--- src/rtl/fp_s2_arbiter.sv ---
// fp_s2_arbiter: round-robin front end sharing one multi-cycle FP unit between two requesters.
// Optional macro FP_ARB_TIMEOUT_EN aborts an operation whose fp_done never arrives.
module fp_s2_arbiter #(
    parameter int TIMEOUT_CYCLES = 64
) (
    input  logic        clk_clk,
    input  logic        reset_reset_n,
    input  logic        r0_req,
    input  logic [2:0]  r0_n,
    input  logic [31:0] r0_dataa,
    input  logic [31:0] r0_datab,
    output logic        r0_ack,
    output logic        r0_rsp_valid,
    input  logic        r1_req,
    input  logic [2:0]  r1_n,
    input  logic [31:0] r1_dataa,
    input  logic [31:0] r1_datab,
    output logic        r1_ack,
    output logic        r1_rsp_valid,
    output logic [31:0] rsp_result,
    output logic        rsp_err,
    output logic        fp_clk_en,
    output logic        fp_start,
    output logic [2:0]  fp_n,
    output logic [31:0] fp_dataa,
    output logic [31:0] fp_datab,
    output logic        fp_reset,
    output logic        fp_reset_req,
    input  logic        fp_done,
    input  logic [31:0] fp_result
);

    // Handshake: rN_req is held until rN_rsp_valid; rN_ack and rN_rsp_valid are
    // single-cycle pulses, and fp_start coincides with the winner's ack.
    typedef enum logic [1:0] {
        IDLE  = 2'd0,
        ISSUE = 2'd1,
        WAIT  = 2'd2,
        RESP  = 2'd3
    } state_t;

    state_t state;
    logic   last_grant;
    logic   winner;
    logic   pick;

    assign fp_clk_en = 1'b1;

    // On contention the requester not granted last wins; last_grant=1 means r1.
    always_comb begin
        pick = r1_req;
        if (r0_req && r1_req) pick = ~last_grant;
    end

`ifdef FP_ARB_TIMEOUT_EN
    localparam int CW = (TIMEOUT_CYCLES > 1) ? $clog2(TIMEOUT_CYCLES) : 1;
    logic [CW-1:0] wait_cnt;
    logic          wait_expired;
    assign wait_expired = (wait_cnt == CW'(TIMEOUT_CYCLES - 1));
`else
    assign rsp_err      = 1'b0;
    assign fp_reset     = 1'b0;
    assign fp_reset_req = 1'b0;
`endif

    always_ff @(posedge clk_clk or negedge reset_reset_n) begin
        if (!reset_reset_n) begin
            state        <= IDLE;
            last_grant   <= 1'b1;
            winner       <= 1'b0;
            r0_ack       <= 1'b0;
            r1_ack       <= 1'b0;
            r0_rsp_valid <= 1'b0;
            r1_rsp_valid <= 1'b0;
            fp_start     <= 1'b0;
            fp_n         <= '0;
            fp_dataa     <= '0;
            fp_datab     <= '0;
            rsp_result   <= '0;
`ifdef FP_ARB_TIMEOUT_EN
            rsp_err      <= 1'b0;
            fp_reset     <= 1'b0;
            fp_reset_req <= 1'b0;
            wait_cnt     <= '0;
`endif
        end else begin
            r0_ack       <= 1'b0;
            r1_ack       <= 1'b0;
            r0_rsp_valid <= 1'b0;
            r1_rsp_valid <= 1'b0;
            fp_start     <= 1'b0;
`ifdef FP_ARB_TIMEOUT_EN
            rsp_err      <= 1'b0;
            fp_reset     <= 1'b0;
            fp_reset_req <= 1'b0;
`endif
            case (state)
                IDLE: begin
                    if (r0_req || r1_req) begin
                        winner     <= pick;
                        last_grant <= pick;
                        fp_n       <= pick ? r1_n     : r0_n;
                        fp_dataa   <= pick ? r1_dataa : r0_dataa;
                        fp_datab   <= pick ? r1_datab : r0_datab;
                        fp_start   <= 1'b1;
                        r0_ack     <= ~pick;
                        r1_ack     <= pick;
                        state      <= ISSUE;
                    end
                end
                ISSUE, WAIT: begin
                    if (fp_done) begin
                        rsp_result   <= fp_result;
                        r0_rsp_valid <= ~winner;
                        r1_rsp_valid <= winner;
                        state        <= RESP;
                    end
`ifdef FP_ARB_TIMEOUT_EN
                    else if (state == ISSUE) begin
                        wait_cnt <= '0;
                        state    <= WAIT;
                    end else if (wait_expired) begin
                        // Abandon the hung op: reset the FP unit and report an error result.
                        rsp_result   <= '0;
                        rsp_err      <= 1'b1;
                        fp_reset     <= 1'b1;
                        fp_reset_req <= 1'b1;
                        r0_rsp_valid <= ~winner;
                        r1_rsp_valid <= winner;
                        state        <= RESP;
                    end else begin
                        wait_cnt <= wait_cnt + CW'(1);
                    end
`else
                    else begin
                        state <= WAIT;
                    end
`endif
                end
                RESP: state <= IDLE;
                default: state <= IDLE;
            endcase
        end
    end

endmodule

--- config.mk ---
export PLATFORM = ihp-sg13g2
export DESIGN_NAME = fp_s2_arbiter
export DESIGN_NICKNAME = d
export VERILOG_FILES = /design/src/rtl/fp_s2_arbiter.sv
export SDC_FILE = /design/constraint.sdc
export NUM_CORES = 1
export LEC_CHECK = 0
export ABC_AREA = 1
export BUFFER_PORTS_ARGS = -buffer_cell sg13g2_buf_2
export CAP_MARGIN = 15
export CORE_MARGIN = 20
export CORE_UTILIZATION = 51
export CTS_BUF_LIST = sg13g2_buf_16
export CTS_CLUSTER_DIAMETER = 150
export DETAILED_ROUTE_END_ITERATION = 7
export HOLD_SLACK_MARGIN = 0.1
export PLACE_DENSITY = 0.95
export SYNTH_ARGS = -nofsm -noshare
export SYNTH_HDL_FRONTEND = slang
export SYNTH_SLANG_ARGS = --single-unit
export TNS_END_PERCENT = 1
--- constraint.sdc ---
create_clock -name clk_clk -period 2.2 [get_ports clk_clk]
set_input_delay 0.22 -clock clk_clk [delete_from_list [all_inputs] [get_ports clk_clk]]
set_output_delay 0.22 -clock clk_clk [all_outputs]
set_load 0.02 [all_outputs]
==> impl_metrics.tcl, run 1 <==
set metrics [dict create \
    timing.rr.end "fp_dataa[15]" \
    synth_cell_types 18 \
    fin_crit_sh_pct 67.52 \
    switching_share_pct 30.63 \
    failed_checks "fanout limit" \
    internal-power_mw 6.119 \
    track_usage_pct 12.31 \
    path_depth 9 \
    regToRegSetupSlack_ps 710 \
    drc 0 \
    place.gp.congestion 0.6355 \
    postRouteAntennaNets 0 \
    drt_first_pass_iters 4 \
    final_common_cell "buf_2" \
    hpwl_mm 22.59 \
    timing.rr.start "state[1]" \
    core_sq_um 17270 \
    ir_drop_uv 6827 \
    synth_area_leaders "dfrbpq_1, nand3_1, nand2_1, nand4_1, buf_2" \
    cp.required_ps 2280 \
    cp_top_family "buffers and inverters" \
    initial_core_util_pct 53.79 \
    cts_resized 0 \
    grt_pass1_wl_mm 42.13 \
    clockBufferDepth 2 \
    clkLatencyLatePin_ps 210 \
    timing.critical_path.mode_cell "buf_1" \
    dieArea_sq_um 30620 \
    crit_start "state[1]" \
    area_growth_pct 35.58 \
    maxCapViolCount 0 \
    wl_per_cell_um 32.34 \
    synth.top_cell.area_share_pct 56.94 \
    cp-endpoint "fp_dataa[15]" \
    yosysTopAreaCell "dfrbpq_1" \
    cts_tree "done" \
    combPwrFrac_pct 32.2 \
    ios 279 \
    fmax_ghz 0.6732 \
    power_density_nw_per_um2 700.2 \
    viasPerCell 6.258 \
    io_buffers 274 \
    fillers 747 \
    p_sw_mw 2.702 \
    routed_wl_mm 28.68 \
    setup_tns_ps 0 \
    finalSetupViolations 0 \
    clkPwrFrac_pct 19.1 \
    via_count 5551 \
    pre_cts_slack_ps 690.6 \
    worst_setup_path_start_kind "flop" \
    die_y_um 175.0 \
    root_buffer "buf_16" \
    tightest_slew_ps 308.4 \
    hold_viol 0 \
    first_iter_violations 341 \
    antenna_cells 0 \
    relSlewSlack_pct 87.70 \
    final_cell_mix "buf_2, nand3_1, dfrbpq_1" \
    path_cells "inv_1 -> nand2_2 -> nor2_2 -> buf_1 -> buf_1 -> buf_1 -> buf_1 -> nand3_1 -> nand3_1" \
    syn_inst 556 \
    critPathMaxFanout 8 \
    worstPathArrival_ps 1570 \
    reg2reg_depth 9 \
    seq_area_frac_synth_pct 56.94 \
    ys_seq_elements 108 \
    grt_pass1_vias 5443 \
    fin_crit_ps 1485 \
    ys_warn_count 1 \
    final_layout_size_suffix_gt1_share_pct 33.71 \
    clkTransAtPathRegs_ps 30 \
    synth_area_sq_um 9292 \
    hold_buffers 0 \
    p_leak_nw 396.6 \
    n_tap_cell 0 \
    worst-path-buf-inv 5 \
    rows 34 \
    critPathKind "flop to flop" \
    grt-ovfl-total 0 \
    cpPeakStageDelay_ps 190 \
    holdCritPathClass "input port to flop" \
    setup_ws_ps 714.7 \
    cts.sinks 108 \
    avgSynthCellArea_sq_um 16.71 \
    cp-end-kind "flop" \
    clock_skew_ps 7.353 \
    grt_max_degree 17 \
    grt_setup_unrepaired "no" \
    critPathSlowestCell "buf_1" \
    drv_slew 0 \
    drv_fanout 1 \
    run_status "finished with violations" \
    antenna_found_initial 0 \
    final_nets 1056 \
    h-tree-depth 4 \
    power_mw 8.821 \
    die_x_um 175.0 \
    cts_made_buffers 17 \
    postCtsSetupRepairBufs 0 \
    p_seq_share_pct 48.6 \
]
[worst min path at each step]
stage,start,endpoint,slack [ps],cells after the start
CTS,fp_result[29],rsp_result[29],170,3
floorplan,winner,r0_rsp_valid,230,1
global placement,winner,r0_rsp_valid,240,1
finish,fp_result[28],rsp_result[28],190,3
global route,fp_result[1],rsp_result[1],170,3
detailed placement,winner,r0_rsp_valid,250,1
[layer usage]
metal | vias to the layer above | routed length (um) | global-route usage (%)
Metal5 | - | 10 | 0
Metal4 | 2 | 1281 | 0.3086
Metal3 | 267 | 12650 | 18.70
Metal2 | 2623 | 14740 | 31.80
Metal1 | 2659 | - | -
[worst min-delay path: stages]
cell and delay, ps:
buf_2 60, inv_1 30, o21ai_1 50
[state kept, by name, indices dropped and copies added (netlist names)]
signal / count
fp_n: 3
fp_datab: 32
r0_ack: 1
winner: 1
fp_start: 1
last_grant: 1
r1_ack: 1
state: 2
rsp_result: 32
fp_dataa: 32
r1_rsp_valid: 1
r0_rsp_valid: 1
[through the flow]
step / utilization, % / hold slack, ps / cells / instance area, sq um
after floorplan: - / 232.0 / 558 / 9306
after global placement: 68.34 / 235.7 / 866 / 11800
after detailed placement: 68.34 / 245.0 / 866 / 11800
after CTS: 72.93 / 168.9 / 887 / 12600
after global routing: 72.93 / 174.0 / 887 / 12600
final: 72.93 / 185.8 / 887 / 12600
[synthesized netlist by cell type, drive strengths merged]
library cell  instances
nor2b                 1
nand3               135
buf                  58
dfrbpq              108
nand2               106
inv                  40
tiehi                 1
nor2                  5
tielo                 1
o21ai                34
nand4                67
[kinds of logic (layout without fill, tap and decap cells)]
logic type	after synthesis	count (layout)	share of synthesized area (%)
buffers and inverters	98	427	9.666
and+or+nand+nor	314	314	29.92
DFF	108	108	56.94
other	2	4	0.1562
AOI/OAI and AO/OA	34	34	3.320
[final cells by class]
class	count	area [sq um]	share of cell area [%]
multi-input combinational	348	3088	24.51
inverter	40	232.2	1.844
clock inverter	4	21.77	0.1728
clock buffer	17	771.1	6.121
timing repair buffer	366	3164	25.12
sequential	108	5291	42.00
tie	4	29.03	0.2304
[power groups by stage]
stage                     clock, mW  combinational (mW)  sequential, mW
final                          1.69                2.84            4.29
after global routing           1.77                3.08            4.34
after CTS                      1.70                2.83            4.28
after detailed placement          0                2.79            4.28
after global placement            0                2.69            4.24
after floorplan                   0                1.19            4.72
Note: power is estimated with default switching activity, not from simulation.
==> run 2: changes to the inputs <==
ABC_AREA = 0   (was 1)
CORE_UTILIZATION = 44   (was 51)
PLACE_DENSITY = 0.87   (was 0.95)
clock period = 1.35 ns   (was 2.2 ns; I/O delays follow)
==> run 2 against run 1 <==
Compared with the run above:
- the run still ends with fanout limit unresolved
- worst hold slack worse by 68 ps
- synthesized cell count down 10%
- global-route usage down 1.9 points
- setup slack lost 490 ps
- first-iteration DRC count rose by 7.9%
- sequential power is 64% higher
- flip-flop and latch count unchanged
- critical path depth decreased by 3
- sequential share of layout area is 2.2 points lower
- critical path type unchanged
==> impl_metrics.tcl, run 2 <==
set metrics [dict create \
    setup_tns_ps 0 \
    placedCellCount 824 \
    cp_top_family "buffers and inverters" \
    power_mw 14.93 \
    worst-path-buf-inv 3 \
    critPathSlowestCell "buf_1" \
    routed_wl_mm 28.35 \
    syn_inst 498 \
    synth_comb_area_leader "simple AND/OR/NAND/NOR gates" \
    die_y_um 187.9 \
    cts_resized 0 \
    postRouteAntennaNets 0 \
    timing.rr.end "fp_datab[20]" \
    first_iter_violations 368 \
    grt_pass1_wl_mm 41.41 \
    drv_fanout 1 \
    largestRegisters "fp_dataa x32, fp_datab x32, rsp_result x32" \
    track_usage_pct 10.38 \
    synth_area_sq_um 9627 \
    clkTransAtPathRegs_ps 30 \
    finalInstanceArea_sq_um 13300 \
    core_sq_um 21170 \
    placed_area_sq_um 12180 \
    critPathKind "flop to flop" \
    synthFlopType "dfrbpq_1" \
    drt_first_pass_iters 5 \
    final_cells 865 \
    wl_per_cell_um 32.77 \
    holdCritPathClass "input port to flop" \
    io_buffers 274 \
    hpwl_mm 23.07 \
    maxCapViolCount 0 \
    area_growth_pct 38.15 \
    run_status "finished with violations" \
    die_x_um 187.9 \
    final_cell_mix "buf_2, nand4_1, dfrbpq_1, buf_1, o21ai_1" \
    antenna_found_initial 0 \
    timing.critical_path.mode_cell "buf_1" \
    cp-endpoint "fp_datab[20]" \
    antenna_cells 0 \
    tightest_slew_ps 263.3 \
    final_layout_size_suffix_gt1_share_pct 35.84 \
    postCtsSetupRepairBufs 0 \
    final_nets 1034 \
    fin_crit_sh_pct 83.37 \
    clockBufferDepth 2 \
    clkLatencyLatePin_ps 210 \
    ios 279 \
    final_common_cell "buf_2" \
    via_count 5475 \
    fin_crit_ps 1126 \
    critPathMaxFanout 8 \
    whs_ps 117.3 \
    post-synth-top-count-cell "nand4_1" \
    rows 38 \
    synth.top_cell.area_share_pct 54.96 \
    initial_core_util_pct 45.48 \
    finalSetupViolations 0 \
    reg2reg_depth 6 \
    yosysTopAreaCell "dfrbpq_1" \
    power_density_nw_per_um2 1122 \
    avgSynthCellArea_sq_um 19.33 \
    grt_max_degree 17 \
    ys_warn_count 1 \
    crit_start "state[1]" \
    place.gp.congestion 0.6265 \
    setup_ws_ps 224.4 \
    yosys-top-cells-count "nand4_1, dfrbpq_1, o21ai_1" \
    hold_viol 0 \
    synth_compound_area_share_pct 6.502 \
    clock_skew_ps 3.625 \
    ir_drop_uv 13850 \
    grt_setup_unrepaired "no" \
    cts_tree "done" \
    hold_buffers 14 \
    h-tree-depth 4 \
    path_cells "nor2_1 -> buf_8 -> buf_1 -> buf_1 -> nand4_1 -> nand3_1" \
    synth_cell_types 20 \
    synth_area_leaders "dfrbpq_1, nand4_1, o21ai_1, nand3_1, mux2_1" \
    cts_made_buffers 17 \
    p_leak_nw 593.7 \
    dieArea_sq_um 35310 \
    synthMuxAreaShare_pct 6.106 \
    timing.rr.start "state[1]" \
    drv_slew 0 \
    viasPerCell 6.329 \
    cp-end-kind "flop" \
    worst_setup_path_start_kind "flop" \
    grt-ovfl-total 0 \
    relSlewSlack_pct 89.50 \
    root_buffer "buf_16" \
    pre_cts_slack_ps 233.7 \
    cpPeakStageDelay_ps 200 \
    final_core_utilization_pct 62.83 \
    synth_xor_area_share_pct 0.1508 \
    regToRegSetupSlack_ps 220 \
    ys_seq_elements 108 \
    worstPathArrival_ps 1210 \
    hp-start "r0_n[1]" \
    n_tap_cell 0 \
    drc 0 \
    fmax_ghz 0.8884 \
    path_depth 6 \
    cp.required_ps 1440 \
    grt_pass1_vias 5584 \
    synthSimpleGateAreaFrac_pct 22.84 \
    cts.sinks 108 \
    seq_area_frac_synth_pct 54.96 \
    failed_checks "fanout limit" \
]
run 2: cell types whose count changed after synthesis, moves of 2 or more:
cell,previous run,this run
and3_1,0,3
buf_1,10,14
buf_16,0,3
buf_4,5,12
buf_8,9,7
inv_1,38,0
mux2_1,0,28
mux2_2,0,4
nand2_1,104,1
nand2b_1,0,4
nand3_1,135,67
nand4_1,67,134
o21ai_1,34,69
run 2: layer usage:
| layer | global-route usage [%] | up-vias | routed length, um |
|---|---|---|---|
| Metal2 | 27.20 | 2535 | 15210 |
| Metal1 | - | 2725 | - |
| Metal3 | 15.36 | 207 | 11950 |
| Metal5 | 0 | - | 57 |
| Metal4 | 0.3897 | 8 | 1132 |
run 2: logic make-up (layout without fill, tap and decap cells):
logic type	after synthesis	in the layout
compound gates	69	69
xor+xnor	1	1
buf+inv	71	436
flops	108	108
mux	32	32
other cells	2	4
simple gates	215	215
run 2: worst min-delay path by stage:
stage	endpoint	slack, ps	cells past startpoint
4_1_cts	fp_n[1]	100	3
3_3_place_gp	r0_rsp_valid	260	1
6_report	fp_n[1]	120	3
5_1_grt	rsp_result[26]	100	2
3_5_place_dp	r0_rsp_valid	270	1
2_1_floorplan	fp_dataa[0]	230	0
run 2: worst register-to-register path, delay by kind of cell, from the launching register on:
family / cells / stage delay (ps)
flip-flops: 1 / 190
AND/OR/NAND/NOR: 3 / 340
buffers and inverters: 3 / 470
run 2: layout make-up:
cell class              count  area (sq um)
clock buffers              17         771.1
clock inverters             4         21.77
fillers                  1074          7867
multi-input cells         317          3427
flip-flops and latches    108          5291
tie cells                   4         29.03
repair buffers            415          3759
run 2: report_power, final:
group | internal (mW) | switching [mW]
clock | 1.83 | 0.917
combinational | 2.21 | 2.95
sequential | 6.48 | 0.549
total | 10.5 | 4.42
==> run 3: changes to the inputs <==
ABC_AREA = 1   (was 0)
CORE_UTILIZATION = 43   (was 44)
PLACE_DENSITY = 0.86   (was 0.87)
clock period = 1 ns   (was 1.35 ns; I/O delays follow)
==> run 3 against run 2 <==
Compared with the run above:
- the flow finishes with violations (fanout limit, setup timing)
- non-clock buffer count increased by 132
- highest routed layer unchanged
- maximum frequency increased by 9.6%
- via count increased by 24%
- critical path type unchanged
==> impl_metrics.tcl, run 3 (same netlist as run 1, synthesis figures left out) <==
set metrics [dict create \
    run_status "finished with violations" \
    failed_checks "fanout limit, setup timing" \
    drv_slew 0 \
    postRouteAntennaNets 0 \
    drt_first_pass_iters 5 \
    final_nets 1237 \
    relSlewSlack_pct 89.73 \
    dieArea_sq_um 34970 \
    initial_core_util_pct 44.18 \
    reg2reg_depth 8 \
    largestRegisters "fp_dataa x32, fp_datab x32, rsp_result x32" \
    antenna_cells 0 \
    die_x_um 187.0 \
    final_common_cell "buf_2" \
    worstPathArrival_ps 1110 \
    wl_per_cell_um 34.68 \
    routed_wl_mm 37.04 \
    placed_area_sq_um 12500 \
    critPathSlowestCell "dfrbpq_1" \
    track_usage_pct 13.83 \
    setup_tns_ps -82.57 \
    path_depth 8 \
    cts.sinks 108 \
    antenna_found_initial 0 \
    clockBufferDepth 2 \
    hpwl_mm 22.85 \
    finalInstanceArea_sq_um 15770 \
    clkTransAtPathRegs_ps 30 \
    fin_crit_sh_pct 102.7 \
    clkLatencyLatePin_ps 210 \
    setup_ws_ps -27.13 \
    metal2Wirelength_mm 18.61 \
    cp-end-kind "flop" \
    cp.required_ps 1090 \
    maxCapViolCount 0 \
    root_buffer "buf_16" \
    holdCritPathClass "input port to flop" \
    worst_setup_path_start_kind "flop" \
    final_layout_size_suffix_gt1_share_pct 33.90 \
    critPathKind "flop to flop" \
    drc 0 \
    final_cell_mix "buf_2, dlygate4sd3_1, nand3_1" \
    route.metal4.wl_mm 4.494 \
    h-tree-depth 4 \
    cp_top_family "buffers and inverters" \
    ios 279 \
    io_buffers 274 \
    timing.rr.start "state[1]" \
    pre_cts_slack_ps -19.97 \
    rows 38 \
    ir_drop_uv 39910 \
    cts_made_buffers 17 \
    n_tap_cell 0 \
    crit_start "state[1]" \
    worst-path-buf-inv 4 \
    critPathMaxFanout 7 \
    tightest_slew_ps 257.5 \
    grt_pass1_vias 6445 \
    dr_wl_metal3_mm 13.91 \
    cp-endpoint "fp_datab[1]" \
    cts_tree "done" \
    place.gp.congestion 0.6277 \
    cpPeakStageDelay_ps 180 \
    die_y_um 187.0 \
    regToRegSetupSlack_ps -30 \
    finalSetupViolations 5 \
    viasPerCell 6.332 \
    hold_viol 0 \
    clock_skew_ps 7.389 \
    p_leak_nw 510.2 \
    timing.critical_path.mode_cell "nand3_1" \
    grt_pass1_wl_mm 52.26 \
    grt-ovfl-total 0 \
    grt_max_degree 17 \
    fin_crit_ps 1027 \
    timing.rr.end "fp_datab[1]" \
    drv_fanout 1 \
    path_cells "inv_1 -> nand2_2 -> nor2_2 -> buf_4 -> buf_2 -> buf_1 -> nand3_1 -> nand3_1" \
    fmax_ghz 0.9736 \
    via_count 6763 \
    area_growth_pct 69.77 \
    power_density_nw_per_um2 1327 \
    grt_setup_unrepaired "yes" \
    first_iter_violations 611 \
    core_sq_um 21030 \
]
[run 3: cell count changes in the layout (fill, tap and decap cells not counted), moves of 28 or more]
cell / delta
nand4_1: -67
buf_1: -50
mux2_1: -28
nand3_1: +68
dlygate4sd3_1: +130
o21ai_1: -35
inv_1: +38
nand2_1: +102
[run 3: worst min path at each step]
stage | endpoint | start | cells after the start | slack, ps
2_1_floorplan | fp_dataa[0] | reset_reset_n | 0 | 200
3_3_place_gp | r0_rsp_valid | winner | 1 | 240
3_5_place_dp | r0_rsp_valid | winner | 1 | 240
4_1_cts | fp_datab[26] | r1_datab[26] | 3 | 100
5_1_grt | fp_datab[26] | r1_datab[26] | 3 | 100
6_report | fp_datab[26] | r1_datab[26] | 3 | 110
[run 3: tightest hold or removal path: cells and delay by family]
| family | cells | cell delay, ps |
|---|---|---|
| buffers and inverters | 1 | 60 |
| AND/OR/NAND/NOR | 2 | 110 |
[run 3: metrics by stage]
stage / utilization [%] / hold slack (ps) / power (mW) / std cells
global placement: 59.44 / 237.0 / 16.14 / 897
CTS: 74.83 / 100.2 / 20.50 / 1067
detailed placement: 59.44 / 242.0 / 16.37 / 897
global route: 75.01 / 102.2 / 21.73 / 1068
finish: 75.01 / 110.7 / 20.93 / 1068
floorplan: - / 197.0 / 13.00 / 558
[run 3: per-layer routing]
layer	vias up	GRT usage, %	share of wire, %
Metal1	3021	-	-
Metal2	3166	37.20	50
Metal3	572	17.59	38
Metal4	4	3.172	12
Metal5	-	0	0.043
[run 3: cell type report]
class / count / area, sq um
clock inverter: 4 / 21.77
clock buffer: 17 / 771.1
inverter: 40 / 232.2
sequential: 108 / 5291
fill: 804 / 5255
timing repair buffer: 547 / 6338
tie: 4 / 29.03
multi-input combinational: 348 / 3092
[run 3: where the power goes]
| group | internal [mW] | switching, mW |
|---|---|---|
| logic | 3.31 | 4.39 |
| registers | 8.71 | 0.755 |
| clock network | 2.47 | 1.30 |
[run 3: timing repair]
| action | CTS | global route |
|---|---|---|
| pin swaps | 0 | 2 |
| setup buffers | 0 | 0 |
| setup endpoints to repair | 16 | 53 |
| hold endpoints to repair | 99 | 1 |
| hold buffers | 149 | 1 |
| resized for setup | 4 | 7 |
